`config.mk`:
```
export PLATFORM = asap7
export DESIGN_NAME = fifo_row_feeder_flat
export DESIGN_NICKNAME = d
export VERILOG_FILES = /design/src/rtl/tpu_pkg.sv /design/src/rtl/fifo_row_feeder_if.sv /design/src/rtl/fifo_row_feeder.sv /design/src/flat_wrapper.sv
export SDC_FILE = /design/constraint.sdc
export NUM_CORES = 1
export LEC_CHECK = 0
export BUFFER_PORTS_ARGS = -buffer_cell BUFx4_ASAP7_75t_R
export CORE_ASPECT_RATIO = 1.25
export CORE_MARGIN = 1.5
export CORE_UTILIZATION = 59
export CORNER = BC
export DETAILED_ROUTE_END_ITERATION = 10
export PLACE_DENSITY = 0.85
export SLEW_MARGIN = 10
export SYNTH_ARGS = -nofsm -noshare
export SYNTH_HDL_FRONTEND = slang
export SYNTH_SLANG_ARGS = --single-unit
```
`constraint.sdc`:
```
# times in ps, capacitances in fF
create_clock -name clk -period 680 [get_ports clk]
set_input_delay 136 -clock clk [delete_from_list [all_inputs] [get_ports clk]]
set_output_delay 136 -clock clk [all_outputs]
set_load 5 [all_outputs]
```
`src/rtl/tpu_pkg.sv`:
```
// Definitions shared by the systolic-array tile path: feeder FSM states, default geometry
// and a width helper.
package tpu_pkg;

    localparam int DATA_W = 8;
    localparam int ROWS   = 4;

    typedef enum logic [2:0] {
        IDLE,
        SKEW,
        STREAM,
        FLUSH,
        DONE
    } feeder_state_e;

    // Bit count needed to index n items; never below 1 so that the counters always exist.
    function automatic int clog2_min1(input int n);
        int r;
        r = 0;
        while ((1 << r) < n) r++;
        return (r < 1) ? 1 : r;
    endfunction

endpackage

```
`src/rtl/fifo_row_feeder_if.sv`:
```
// Bundles the signals between a row feeder, its FIFO, its PE row and the tile controller.
// The slave modport is the feeder. The master modport is whatever drives and observes it.
interface fifo_row_feeder_if #(
    parameter int WIDTH = 8,
    parameter int LEN_W = 8
);
    logic             start;
    logic [LEN_W-1:0] tile_len;
    logic             fifo_empty;
    logic [WIDTH-1:0] fifo_data;
    logic             fifo_rd_en;
    logic [WIDTH-1:0] out_data;
    logic             out_valid;
    logic             out_last;
    logic             busy;
    logic             done;
    logic [15:0]      stall_cnt;

    modport master (
        output start, tile_len, fifo_empty, fifo_data,
        input  fifo_rd_en, out_data, out_valid, out_last, busy, done, stall_cnt
    );

    modport slave (
        input  start, tile_len, fifo_empty, fifo_data,
        output fifo_rd_en, out_data, out_valid, out_last, busy, done, stall_cnt
    );
endinterface

```
`src/rtl/fifo_row_feeder.sv`:
```
// Drains one tile from a row FIFO into a PE row. Leading and trailing zero bubbles keep all
// rows in lockstep. Read data appears one cycle after fifo_rd_en. An empty FIFO only inserts
// stall cycles. Optional stall statistics are enabled by FEEDER_STATS_EN.
module fifo_row_feeder
    import tpu_pkg::*;
#(
    parameter int WIDTH   = DATA_W,
    parameter int ROWS    = tpu_pkg::ROWS,
    parameter int ROW_IDX = 0,
    parameter int LEN_W   = 8
) (
    input  logic               clk,
    input  logic               rst,
    fifo_row_feeder_if.slave   bus
);

    localparam int CW      = clog2_min1(ROWS);
    localparam int FLUSH_N = ROWS - 1 - ROW_IDX;
    localparam logic [CW-1:0] SKEW_LAST  = CW'((ROW_IDX > 0) ? ROW_IDX - 1 : 0);
    localparam logic [CW-1:0] FLUSH_LAST = CW'((FLUSH_N > 0) ? FLUSH_N - 1 : 0);

    feeder_state_e    state_q;
    logic [LEN_W-1:0] len_q;
    logic [LEN_W-1:0] issued_q;
    logic [LEN_W-1:0] received_q;
    logic [CW-1:0]    cnt_q;
    logic             rd_q;

    logic rd_en;
    logic beat;
    logic beat_last;

    // State that follows the skew phase (or IDLE when there is no skew) for a given length.
    function automatic feeder_state_e after_skew(input logic [LEN_W-1:0] len);
        if (len != '0)       return STREAM;
        else if (FLUSH_N > 0) return FLUSH;
        else                 return DONE;
    endfunction

    assign rd_en     = (state_q == STREAM) && !bus.fifo_empty && (issued_q < len_q);
    assign beat      = (state_q == STREAM) && rd_q;
    assign beat_last = beat && ((received_q + LEN_W'(1)) == len_q);

    always_ff @(posedge clk or posedge rst) begin
        if (rst) begin
            state_q    <= IDLE;
            len_q      <= '0;
            issued_q   <= '0;
            received_q <= '0;
            cnt_q      <= '0;
            rd_q       <= 1'b0;
        end else begin
            rd_q <= rd_en;
            case (state_q)
                IDLE: begin
                    if (bus.start) begin
                        len_q      <= bus.tile_len;
                        issued_q   <= '0;
                        received_q <= '0;
                        cnt_q      <= '0;
                        state_q    <= (ROW_IDX > 0) ? SKEW : after_skew(bus.tile_len);
                    end
                end
                SKEW: begin
                    if (cnt_q == SKEW_LAST) begin
                        cnt_q   <= '0;
                        state_q <= after_skew(len_q);
                    end else begin
                        cnt_q <= cnt_q + CW'(1);
                    end
                end
                STREAM: begin
                    if (rd_en) issued_q   <= issued_q + LEN_W'(1);
                    if (rd_q)  received_q <= received_q + LEN_W'(1);
                    if (beat_last) state_q <= (FLUSH_N > 0) ? FLUSH : DONE;
                end
                FLUSH: begin
                    if (cnt_q == FLUSH_LAST) begin
                        cnt_q   <= '0;
                        state_q <= DONE;
                    end else begin
                        cnt_q <= cnt_q + CW'(1);
                    end
                end
                DONE:    state_q <= IDLE;
                default: state_q <= IDLE;
            endcase
        end
    end

    assign bus.fifo_rd_en = rd_en;
    assign bus.out_valid  = (state_q == SKEW) || (state_q == FLUSH) || beat;
    assign bus.out_data   = beat ? bus.fifo_data : '0;
    assign bus.out_last   = beat_last;
    assign bus.busy       = (state_q != IDLE);
    assign bus.done       = (state_q == DONE);

`ifdef FEEDER_STATS_EN
    logic [15:0] stall_q;
    logic [15:0] stall_d;

    // A STREAM cycle without a beat is a stall. This includes the first cycle, which waits on read latency.
    always_comb begin
        stall_d = stall_q;
        if ((state_q == IDLE) && bus.start) begin
            stall_d = '0;
        end else if ((state_q == STREAM) && !rd_q && (stall_q != 16'hFFFF)) begin
            stall_d = stall_q + 16'd1;
        end
    end

    always_ff @(posedge clk or posedge rst) begin
        if (rst) stall_q <= '0;
        else     stall_q <= stall_d;
    end

    assign bus.stall_cnt = stall_q;
`else
    assign bus.stall_cnt = '0;
`endif

endmodule

```
`src/flat_wrapper.sv`:
```
// flat-port wrapper written by rule: the top's interface ports become plain ports
module fifo_row_feeder_flat import tpu_pkg::*;
#(
    parameter int WIDTH   = DATA_W,
    parameter int ROWS    = tpu_pkg::ROWS,
    parameter int ROW_IDX = 0,
    parameter int LEN_W   = 8
)
  (clk, rst, bus_start, bus_tile_len, bus_fifo_empty, bus_fifo_data, bus_fifo_rd_en, bus_out_data, bus_out_valid, bus_out_last, bus_busy, bus_done, bus_stall_cnt);
  fifo_row_feeder_if #(.WIDTH(WIDTH), .LEN_W(LEN_W)) bus_i ();
  input  logic clk;
  input  logic rst;
  input wire logic [$bits(bus_i.start)-1:0] bus_start;
  input wire logic [$bits(bus_i.tile_len)-1:0] bus_tile_len;
  input wire logic [$bits(bus_i.fifo_empty)-1:0] bus_fifo_empty;
  input wire logic [$bits(bus_i.fifo_data)-1:0] bus_fifo_data;
  output wire logic [$bits(bus_i.fifo_rd_en)-1:0] bus_fifo_rd_en;
  output wire logic [$bits(bus_i.out_data)-1:0] bus_out_data;
  output wire logic [$bits(bus_i.out_valid)-1:0] bus_out_valid;
  output wire logic [$bits(bus_i.out_last)-1:0] bus_out_last;
  output wire logic [$bits(bus_i.busy)-1:0] bus_busy;
  output wire logic [$bits(bus_i.done)-1:0] bus_done;
  output wire logic [$bits(bus_i.stall_cnt)-1:0] bus_stall_cnt;
  assign bus_i.start = bus_start;
  assign bus_i.tile_len = bus_tile_len;
  assign bus_i.fifo_empty = bus_fifo_empty;
  assign bus_i.fifo_data = bus_fifo_data;
  assign bus_fifo_rd_en = bus_i.fifo_rd_en;
  assign bus_out_data = bus_i.out_data;
  assign bus_out_valid = bus_i.out_valid;
  assign bus_out_last = bus_i.out_last;
  assign bus_busy = bus_i.busy;
  assign bus_done = bus_i.done;
  assign bus_stall_cnt = bus_i.stall_cnt;
  fifo_row_feeder #(.WIDTH(WIDTH), .ROWS(ROWS), .ROW_IDX(ROW_IDX), .LEN_W(LEN_W)) u_core (.clk(clk), .rst(rst), .bus(bus_i));
endmodule
```
======== Yosys cells after proc, flatten, opt, wreduce, memory -nomap -nowiden ========
Index checks and enable logic that the tools add are counted.
operators by class
  shift operators ......................... 0
  equality and inequality tests ........... 12
  multiplexer cells ....................... 17
  div/mod/pow operators ................... 0
  bitwise gates (word level) .............. 0
  reductions and logical operators ........ 19
  $lt $le $gt $ge ......................... 1
  multiply operators ...................... 0
  add/subtract/negate cells ............... 3
operators with widths
  cell                                            number
  two-way mux 8 bit                               4
  case mux 8 bit (2 select lines)                 2
  adder 8 x 1 -> 8 bit (second input constant)    2
  nonzero test 8 bit                              2
  two-way mux 3 bit                               4
  case mux 3 bit (4 select lines)                 1
  == test 8 bit                                   1
  less-than comparator 8 bit                      1
  != test 2 x 1 -> 1 bit (second input constant)  4
  == test 3 x 2 -> 1 bit (second input constant)  2
  two-way mux 2 bit                               3
  case mux 2 bit (3 select lines)                 1
  AND reduction 3 bit                             2
  nonzero test 3 bit                              2
  logical AND 1 bit                               4
  != test 2 bit (second input constant)           2
  AND reduction 2 bit                             2
  AND reduction 4 bit                             1
  == test 3 x 1 -> 1 bit (second input constant)  1
  == test 3 bit (second input constant)           1
  zero test 3 bit                                 1
  adder 2 x 1 -> 2 bit (second input constant)    1
  == test 2 bit (second input constant)           1
  zero test 2 bit                                 1
  other kinds (4)                                 6
storage, ports and cells
  flip-flop bits (word level) ............. 30
  input bits .............................. 20
  memory bits (writable) .................. 0
  latch bits .............................. 0
  memories ................................ 0
  ROM bits ................................ 0

======== Longest topological paths before layout ========
Gate-level depths: netlist of run 1.
  word-level depth ........................ 5
  mapped depth ............................ 8
  gate-level depth less buffers ........... 6

======== Least setup slack after synthesis of run 1 ========
OpenSTA, ideal clock, no wires.
  path kind ............................... in2out
  from .................................... input bus_fifo_empty
  to ...................................... output bus_fifo_rd_en
  arrival time ............................ 243.9 ps
  cell stages on the path ................. 5
  setup slack ............................. 300.1 ps
  cell sequence ........................... AO21x1 -> OR4x1 -> AOI211x1 -> OR2x2 -> BUFx6f
on the way
  word-level cells in the longest chain between the ends .. 3
ends and longest elaborated chain
  element                         line                   source
  start, declared                 flat_wrapper.sv:15     input wire logic [$bits(bus_i.fifo_empty)-1:0] bus_fifo_empty;
  zero test 1 bit                 fifo_row_feeder.sv:40  assign rd_en = (state_q == STREAM) && !bus.fifo_empty && (issued_q < len_q);
  logical AND 1 bit (2 in a row)  fifo_row_feeder.sv:40
  end, declared                   flat_wrapper.sv:17     output wire logic [$bits(bus_i.fifo_rd_en)-1:0] bus_fifo_rd_en;
Every way passes these cells.

======== Worst setup path after layout of run 1 ========
Same ends and word-level chain as after synthesis.

==> results.md, run 1 <==
- Sequential area share after synthesis: 35.6%
- ANT nets after route: 0
- Pint: 0.134 mW
- Gr ovfl total: 0
- PwrDens: 5410 mW/mm^2
- Net Sw Frac: 34.5%
- Post-layout min period: 419 ps
- Max FO, Critical Path: 7
- Slew Viols, Final: 0
- Count of final setup violators: 0
- LEAKAGE: 21.9 nW
- Routed length on M3: 316 um
- Chip height: 11.2 um
- CTS tree: built
- Die footprint: 107 sq um
- HPWL after detailed placement: around 480 um
- Synth async-reset ratio: 100%
- Worst skew pair latency: 37 ps
- Vias per inst: approximately 6.4
- Comb pwr share: ~34%
- Core Box Area: between 50 and 60 sq um
- Initial Util: 60.3%
- Die W: around 9.6 um
- Largest net degree at the start of global routing: 31
- Highest routed layer: M5
- Worst VDD drop: 0.000854 V
- Clock skew: 2.93 ps
- RSZ-0062 raised after global routing: false
- Critical path buffers and inverters: 2
- Slew margin rel.: 41.6%
- Design Area, Final: 37.7 sq um
- First-pass GRT wire length: 998 um
- Vias: 2313
- Post-Synthesis Cell Area: 31.9 sq um
- Sequential share of power: 40.6%
- Final net count: 320
- Share of layout cells above drive strength 1: 36.5%
- Syn Area/Cell: 0.132 sq um
- Worst path most repeated cell: BUFx4
- Row cnt: 30
- Htree depth: 2
- Final hold viol count: 0
- Ys flop type: DFFASRHQNx1
- Placed inst area: 36.9 sq um
- DRT iter0 DRCs: 32
- Post-CTS setup buffer count: 0
- Ys Warns: 1
- Crit path DAT: 283 ps
- Crit path max-delay family: simple AND/OR/NAND/NOR gates
- Switching power: 0.0704 mW
- CTS Sinks: 30
- RePlAce Congestion: 0.501
- Slowest-stage cell, CP: OR4x1
- # port buffers: 32
- Hold Crit Class: flop to flop
- Residual DRC: 0
- Max-Cap Viols: 0
- FMAX: 2.39 GHz
- GRT Overall Usage: 7.20%
- TritonRoute pass-1 iters: 3
- CTS buffer count: 5
- Sequential cell area: 11.4 sq um
- Gate Count Post-Synth: 241
- Period utilisation layout: 61.6%
- Synthesized flop and latch total: 30
- Total wire length: 612 um
- Synth unique cells: 38
- Status: finished clean
- CP Capture Type: primary output
- Routed M2 length: 198 um
- CP cell instances: BUFx4 > AO21x1 > OR4x1 > AOI211x1 > OR2x2 > BUFx4
- M4 routed WL: 59 um
- Synth-to-Final Area Change: 18.3%
- Root Buffer: BUFx2
- Ant. Diodes: 0
- Startpoint types: input port
- Number of gates resized after cts: 0
- Setup tns final: 0 ps
- Worst path max stage delay: 33 ps
- Reg clk slew, reported paths: 20 ps
- Vias in the first global route: 2138
- IO Pins: 49
- Clk pwr share: about a quarter
- WL/cell: 1.70 um
- Setup CP Type: input port to primary output
- Clk buf depth: 2
- Area of the multi-input gates: 17.3 sq um
- # hold bufs at CTS: 0
- Measured slew at the worst slew-check pin: 187 ps
- FF-to-FF setup slack: 434 ps
- Worst endpoint required time: 544 ps
- Filler Cell Count: 280
## worst min-delay path: cells and delay by family, from the launching register on
| kind | cells | cell delay [ps] |
|---|---|---|
| compound gates | 2 | 19 |
| flops | 1 | 51 |
## power groups by stage
stage	logic, mW	clock network [mW]	registers (mW)
detailed placement	0.0683	0	0.0847
finish	0.0688	0.0524	0.0830
floorplan	0.0666	0	0.0795
global route	0.0715	0.0549	0.0843
CTS	0.0684	0.0530	0.0829
global placement	0.0676	0	0.0844
## cell type report
cell class,count,area share [%]
Multi-Input combinational cell,158,45.8
Sequential cell,30,30.1
Timing Repair Buffer,32,8.65
Tie cell,46,5.33
Tap cell,60,4.63
Inverter,27,3.13
Clock buffer,8,2.36
## stage by stage
stage | hold slack, ps | instances | utilization (%) | power [mW] | setup WS (ps)
floorplan | 53.2 | 285 | - | 0.146 | 300
finish | 56.7 | 361 | 71.3 | 0.204 | 261
global route | 59.5 | 361 | 71.3 | 0.211 | 256
CTS | 56.7 | 361 | 71.3 | 0.204 | 263
global placement | 55.3 | 353 | 69.6 | 0.152 | 265
detailed placement | 56.5 | 353 | 69.6 | 0.153 | 263
## sequential cells by signal, summed over array words and instances (netlist names)
signal	count
u_core.issued_q	8
u_core.len_q	8
u_core.state_q	3
u_core.cnt_q	2
u_core.rd_q	1
u_core.received_q	8
## worst paths after layout
path	start	to	cells past startpoint
min reg2reg	u_core.received_q[6]	u_core.received_q[6]	2
max in group asynchronous	rst	u_core.issued_q[2]	2
min	u_core.received_q[6]	u_core.received_q[6]	2
max	bus_fifo_empty	bus_fifo_rd_en	6
max reg2reg	u_core.state_q[1]	u_core.received_q[6]	5
min in group asynchronous	rst	u_core.received_q[6]	2
## synthesized netlist by cell type (all sizes together) (5+ instances only)
| library cell | n | area, sq um |
|---|---|---|
| AO221 | 5 | 0.787 |
| AND2 | 14 | 1.22 |
| NOR2 | 5 | 0.437 |
| BUF | 24 | 1.98 |
| OR2 | 7 | 0.700 |
| DFFASRHQN | 30 | 11.4 |
| XNOR2 | 15 | 2.41 |
| OA21 | 17 | 1.74 |
| AO32 | 5 | 0.583 |
| AND3 | 15 | 1.31 |
| OR3 | 9 | 0.831 |
| AO21 | 17 | 1.49 |
| NAND2 | 17 | 1.55 |
| OA211 | 6 | 0.700 |
| INV | 27 | 1.18 |
## layout by cell type, fill, tap and decap left out, types with 2 or more instances in the layout
cell type / instances
BUFx4: 32
DFFASRHQNx1: 30
TIEHIx1: 30
INVx1: 27
AO21x1: 17
OA21x2: 17
NAND2x1: 16
TIELOx1: 16
AND3x1: 15
XNOR2x2: 15
AND2x2: 14
OR3x1: 8
OR2x2: 6
OA211x2: 6
NOR2x1: 5
AO32x1: 5
BUFx2: 5
OAI21x1: 4
AO221x2: 4
OR5x1: 3
AND4x1: 3
OR4x1: 3
BUFx8: 3
XOR2x2: 2
AOI211x1: 2
## routing by layer
metal	track usage (%)	vias up
M7	0	-
M6	0	0
M5	2.83	0
M4	2.20	42
M3	15.2	149
M2	14.8	1234
M1	-	888
## cells by family (layout without fill, tap and decap cells)
kind of cell	count (synthesis)	in the layout	share of synthesized area, %
AOI/OAI and AO/OA	61	61	21.8
xor gates and xnor gates	17	17	8.55
and+or+nand+nor	79	79	23.4
buffers and inverters	51	67	9.92
DFF	30	30	35.6
adders and majority gates	1	1	0.411
other	2	46	0.274
No activity file was read; power rests on OpenSTA's default activity.
==> run 2, diff against run 1 <==
--- a/config.mk
+++ b/config.mk
@@ -8,10 +8,10 @@
 export BUFFER_PORTS_ARGS = -buffer_cell BUFx4_ASAP7_75t_R
 export CORE_ASPECT_RATIO = 1.25
 export CORE_MARGIN = 1.5
-export CORE_UTILIZATION = 59
+export CORE_UTILIZATION = 51
 export CORNER = BC
 export DETAILED_ROUTE_END_ITERATION = 10
-export PLACE_DENSITY = 0.85
+export PLACE_DENSITY = 0.79
 export SLEW_MARGIN = 10
 export SYNTH_ARGS = -nofsm -noshare
 export SYNTH_HDL_FRONTEND = slang
==> constraint.sdc (replaced) <==
# times in ps, capacitances in fF
create_clock -name clk -period 370 [get_ports clk]
set_input_delay 74 -clock clk [delete_from_list [all_inputs] [get_ports clk]]
set_output_delay 74 -clock clk [all_outputs]
set_load 5 [all_outputs]
==> run 2 against run 1 <==
Effect of this change:
- sequential power grew 83%
- non-clock buffer count grew 1
- wire length increased by 1.5%
- total power is 83% higher
- sequential cell count unchanged
==> results.md, run 2 (same netlist as run 1, synthesis figures left out) <==
- Setup tns final: 0 ps (unchanged)
- RSZ-0062 raised after global routing: false
- Total wire length: 621 um (+1.5%)
- CTS Sinks: 30 (unchanged)
- Slew margin rel.: 42.2% (+0.59 points)
- DP Cell Count: 358 (+1.4%)
- CTS tree: built
- Die W: 10.1 um (+5.2%)
- LEAKAGE: 22.0 nW (+0.33%)
- Chip height: 11.8 um (+5.5%)
- WL/cell: 1.70 um (about the same)
- Critical path buffers and inverters: 2 (unchanged)
- Vias per inst: 6.40 (about the same)
- IO Pins: 49 (unchanged)
- Status: finished clean
- Residual DRC: 0 (unchanged)
- Clock skew: 2.70 ps (-0.235 ps)
- Row cnt: 32 (+6.7%)
- Worst path most repeated cell: OR5x1
- Hold Crit Class: input port to flop
- Routed length on M3: 308 um (-2.5%)
- DRT iter0 DRCs: 51 (+59%)
- Ant. Diodes: 0 (unchanged)
- Final hold viol count: 0 (unchanged)
- Final net count: 321 (+0.31%)
- Crit path DAT: 272 ps (-12 ps)
- Routed M2 length: 222 um (+12%)
- Vias in the first global route: 2145 (+0.33%)
- Max FO, Critical Path: 9 (+2)
- Min Hold Slack: 54.7 ps (-2.07 ps)
- Worst path max stage delay: 66 ps (+33 ps)
- CP Capture Type: primary output
- Setup CP Type: flop to primary output
- Core Box Area: 60.7 sq um (+15%)
- Measured slew at the worst slew-check pin: 185 ps (-1.90 ps)
- RePlAce Congestion: 0.513 (+2.3%)
- Gr ovfl total: 0 (unchanged)
- Startpoint types: flop
- Worst endpoint required time: 296 ps (-248 ps)
- First-pass GRT wire length: 1000 um (+0.60%)
- TritonRoute pass-1 iters: 3 (unchanged)
- Synth-to-Final Area Change: 18.8%
- Design Area, Final: 37.9 sq um (+0.42%)
- Placed inst area: 37.1 sq um (+0.55%)
- # hold bufs at CTS: 0 (unchanged)
- Highest routed layer: M5
- Slew Viols, Final: 0 (unchanged)
- Worst skew pair latency: 37 ps (about the same)
- Commonest non-fill, non-tap cells in the layout: BUFx4 (32), DFFASRHQNx1 (30), TIEHIx1 (30)
- CP cell instances: OR5x1 > OR3x1 > XNOR2x2 > NAND2x1 > OR5x1 > INVx1 > BUFx4
- Reg clk slew, reported paths: 21 ps (about the same)
- Post-layout util: 62.5% (-8.8 points)
- Final non-filler cell total: 366 (+1.4%)
- Count of final setup violators: 0 (unchanged)
- Share of layout cells above drive strength 1: 36.8% (+0.21 points)
- PwrDens: 9850 mW/mm^2 (+82%)
- # port buffers: 32 (unchanged)
- Post-layout min period: 346 ps
- Root Buffer: BUFx2
- Htree depth: 2 (unchanged)
- Post-CTS setup buffer count: 0 (unchanged)
- FMAX: a little under 3 GHz
- Max-Cap Viols: 0 (unchanged)
- Vias: 2343 (+1.3%)
- Worst VDD drop: 0.00194 V (+130%)
- Period utilisation layout: 93.4%
- HPWL after detailed placement: 487 um (+0.79%)
- Largest net degree at the start of global routing: 31 (unchanged)
- Pwr Total: 0.374 mW (+83%)
- Biggest regs: u_core.issued_q: 8 flops, u_core.len_q: 8 flops, u_core.received_q: 8 flops
- Die footprint: 119 sq um (+11%)
- Number of gates resized after cts: 0 (unchanged)
- Crit path setup slack, layout: 24.5 ps (-236 ps)
- Crit path max-delay family: simple AND/OR/NAND/NOR gates
- ANT nets after route: 0 (unchanged)
- Slowest-stage cell, CP: DFFASRHQNx1
- DP Worst Slack: 68.8 ps (-194 ps)
- Commonest non-fill, non-tap cell in the layout: BUFx4
- Clk buf depth: 2 (unchanged)
- GRT Overall Usage: 6.53% (-0.67 points)
- CTS buffer count: 5 (unchanged)
- Initial Util: 52.6% (-7.7 points)
- M4 routed WL: 54 um (-8.5%)
[run 2: cell types whose count changed in the layout (fill, tap and decap cells not counted)]
cell	previous run	this run
BUFx8	3	1
BUFx12	0	1
BUFx3	0	1
BUFx2	5	6
[run 2: layout make-up]
class	instances	area [sq um]
repair buffers	33	3.35
tie cells	46	2.01
well taps	64	1.87
flip-flops and latches	30	11.4
fillers	352	22.7
inverters	27	1.18
clock buffers	8	0.846
multi-input cells	158	17.3
[run 2: worst paths after layout]
check / startpoint / endpoint / slack, ps / cells past startpoint
worst min-delay path: bus_tile_len[0] / u_core.len_q[0] / 55 / 2
max in group asynchronous: rst / u_core.len_q[0] / 254 / 2
worst max register to register: u_core.state_q[1] / u_core.received_q[2] / 130 / 6
worst min register to register: u_core.received_q[6] / u_core.received_q[6] / 57 / 2
min in group asynchronous: rst / u_core.received_q[7] / 87 / 2
worst max-delay path: u_core.received_q[0] / bus_out_last / 24 / 7
[run 2: power breakdown]
group	internal (mW)	total, mW	switching [mW]
Sequential	0.122	0.152	0.0305
Clock	0.0518	0.0942	0.0424
Combinational	0.0699	0.127	0.0573
[run 2: layer usage]
layer	track usage [%]	vias to the layer above
M4	2.51	40
M2	13.7	1264
M7	0	-
M6	0	0
M3	13.2	149
M1	-	890
M5	2.46	0
==> run 3, diff against run 2 <==
--- a/config.mk
+++ b/config.mk
@@ -5,10 +5,11 @@
 export SDC_FILE = /design/constraint.sdc
 export NUM_CORES = 1
 export LEC_CHECK = 0
+export ABC_AREA = 1
 export BUFFER_PORTS_ARGS = -buffer_cell BUFx4_ASAP7_75t_R
 export CORE_ASPECT_RATIO = 1.25
 export CORE_MARGIN = 1.5
-export CORE_UTILIZATION = 51
+export CORE_UTILIZATION = 52
 export CORNER = BC
 export DETAILED_ROUTE_END_ITERATION = 10
 export PLACE_DENSITY = 0.79
==> run 3 against run 2 <==
Effect of this change:
- final area rose by 13%
- global-route usage grew 0.24 points
- largest power group is now combinational logic
- non-clock buffer count fell by 1
- critical path type unchanged
- sequential share of layout area fell by 3.5 points
- final cell count rose by 16%
- setup slack got worse by 0.71 ps
- synthesized cell count is 23% higher
- sequential power rose by 46%
- via count grew 8.7%
- total power is 110% higher
- sequential cell count stayed put
- clock-buffer cell count is the same
==> results.md, run 3 <==
- Synth async-reset ratio: 100% (unchanged)
- Post-synth top area share: 30.9% (-4.8 points)
- Synth area leader: DFFASRHQNx1
- Filler Cell Count: 388 (+10%)
- Count leader, synth: INVx1
- Core Box Area: 68.9 sq um (+14%)
- Synth unique cells: 37 (-2.6%)
- Max FO, Critical Path: 7 (-2)
- Residual DRC: 0 (unchanged)
- Clock skew: 3.24 ps (+0.541 ps)
- CTS buffer count: 5 (unchanged)
- Slew Viols, Final: 0 (unchanged)
- RePlAce Congestion: 0.543 (+5.9%)
- Synthesized flop and latch total: 30 (unchanged)
- Routed length on M3: 351 um (+14%)
- Die footprint: 131 sq um (+9.5%)
- Post-layout util: 62.4% (-0.14 points)
- Largest net degree at the start of global routing: 31 (unchanged)
- Crit path DAT: 272 ps (about the same)
- Biggest regs: u_core.issued_q: 8 flops, u_core.len_q: 8 flops, u_core.received_q: 8 flops
- Ant. Diodes: 0 (unchanged)
- Hold Crit Class: flop to flop
- Die W: 10.5 um (+4.5%)
- Share of layout cells above drive strength 1: 24.7% (-12 points)
- Ys Warns: 1 (unchanged)
- Chip height: 12.4 um (+4.8%)
- Vias per inst: 6.01 (-6.1%)
- GRT Overall Usage: 6.77% (+0.24 points)
- CTS tree: built
- Row cnt: 34 (+6.3%)
- HPWL after detailed placement: 554 um (+14%)
- Commonest non-fill, non-tap cells in the layout: INVx1 (43), NAND2x1 (35), BUFx4 (32)
- Ys flop type: DFFASRHQNx1
- Synth-to-Final Area Change: 16.7%
- Post-Synthesis Cell Area: 36.8 sq um (+15%)
- Pwr Total: 0.783 mW (+110%)
- CTS Sinks: 30 (unchanged)
- Syn Area/Cell: 0.124 sq um (-6.0%)
- Sequential area share after synthesis: 30.9% (-4.8 points)
- Root Buffer: BUFx2
- Post-layout min period: 346 ps (+0.708 ps)
- M4 routed WL: 54 um (unchanged)
- Vias in the first global route: 2474 (+15%)
- Final hold viol count: 0 (unchanged)
- Number of gates resized after cts: 0 (unchanged)
- Setup CP Type: flop to primary output
- Period utilisation layout: 93.6% (+0.19 points)
- ANT nets after route: 0 (unchanged)
- Routed M2 length: 262 um (+18%)
- Worst endpoint required time: 296 ps (about the same)
- Setup tns final: 0 ps (unchanged)
- Slew margin rel.: 38.6% (-3.7 points)
- Measured slew at the worst slew-check pin: 197 ps (+11.7 ps)
- Max-Cap Viols: 0 (unchanged)
- Post-CTS setup buffer count: 0 (unchanged)
- Startpoint types: flop
- Worst skew pair latency: 38 ps (about the same)
- Final net count: 375 (+17%)
- Commonest non-fill, non-tap cell in the layout: INVx1
- Gr ovfl total: 0 (unchanged)
- First-pass GRT wire length: 1150 um (+15%)
- Count of final setup violators: 0 (unchanged)
- IO Pins: 49 (unchanged)
- Total wire length: 692 um (+11%)
- Clk buf depth: 2 (unchanged)
- CP Capture Type: primary output
- LEAKAGE: 22.5 nW (+2.1%)
- WL/cell: 1.63 um (-3.8%)
- Status: finished clean
- TritonRoute pass-1 iters: 3 (unchanged)
- Worst VDD drop: 0.00328 V (+69%)
- Htree depth: 2 (unchanged)
- Synth area leaders: DFFASRHQNx1 (31%), NAND2x1 (8.3%), XOR2x2 (5.2%)
- FMAX: 2.89 GHz (-0.20%)
- PwrDens: 18200 mW/mm^2 (+85%)
- Crit path setup slack, layout: 23.8 ps (-0.708 ps)
- Vias: 2548 (+8.7%)
- DRT iter0 DRCs: 57 (+12%)
- DP Worst Slack: 66.3 ps (-2.54 ps)
- RSZ-0062 raised after global routing: false
- # hold bufs at CTS: 0 (unchanged)
- Most common library cells after synthesis: INVx1 (43), NAND2x1 (35), DFFASRHQNx1 (30)
- # port buffers: 32 (unchanged)
- Gate Count Post-Synth: 296 (+23%)
- Initial Util: 53.4% (+0.83 points)
- Reg clk slew, reported paths: 24 ps (+2 ps)
[run 3: cells by family after synthesis]
kind of cell | Yosys count | synth area share (%)
AOI/OAI and AO/OA | 56 | 17.0
and+or+nand+nor | 117 | 33.1
adders and majority gates | 1 | 0.356
other | 2 | 0.238
DFF | 30 | 30.9
xor gates and xnor gates | 16 | 7.01
buffers and inverters | 74 | 11.4
[run 3: power breakdown]
part	leakage, nW	switching [mW]	internal, mW	total [mW]
clock	0.641	0.0448	0.0518	0.0966
sequential	3.23	0.0694	0.153	0.222
combinational	18.6	0.264	0.200	0.464
total	22.5	0.378	0.405	0.783
[run 3: worst paths after layout]
path	cells past startpoint	end	from	slack, ps
min in group asynchronous	2	u_core.received_q[1]	rst	89
worst max register to register	8	u_core.issued_q[7]	u_core.state_q[1]	115
worst min register to register	1	u_core.issued_q[3]	u_core.issued_q[3]	42
worst min-delay path	1	u_core.issued_q[3]	u_core.issued_q[3]	42
worst max-delay path	10	bus_out_last	u_core.received_q[0]	24
max in group asynchronous	2	u_core.state_q[1]	rst	252
[run 3: through the flow]
stage | cells | instance area (sq um) | hold WS, ps
2_1_floorplan | 340 | 38.7 | 40.1
3_3_place_gp | 416 | 42.1 | 41.4
3_5_place_dp | 416 | 42.1 | 41.7
4_1_cts | 424 | 43.0 | 42.0
5_1_grt | 424 | 43.0 | 43.9
6_report | 424 | 43.0 | 42.4
[run 3: cell type report]
| class | count | area (sq um) | area share [%] |
|---|---|---|---|
| clock buffers | 8 | 0.846 | 1.97 |
| inverters | 50 | 2.33 | 5.43 |
| multi-input cells | 190 | 21.2 | 49.2 |
| flip-flops and latches | 30 | 11.4 | 26.5 |
| well taps | 68 | 1.98 | 4.61 |
| tie cells | 46 | 2.01 | 4.68 |
| repair buffers | 32 | 3.27 | 7.60 |
[run 3: worst max-delay path: stages, from the launching register on]
cell,delay (ps)
DFFASRHQNx1,68
NOR2x2,28
NAND2x2,19
NOR2x1,19
NAND2x1,21
NAND3x1,13
INVx1,11
NOR3x1,13
NAND2x1,13
INVx1,7
BUFx4,21
[run 3: routing by layer]
| metal | global-route usage, % | part of all wire, % |
|---|---|---|
| M2 | 14.4 | 38 |
| M7 | 0 | 0 |
| M5 | 2.09 | 3.5 |
| M6 | 0 | 0 |
| M4 | 1.91 | 7.8 |
| M3 | 14.4 | 51 |
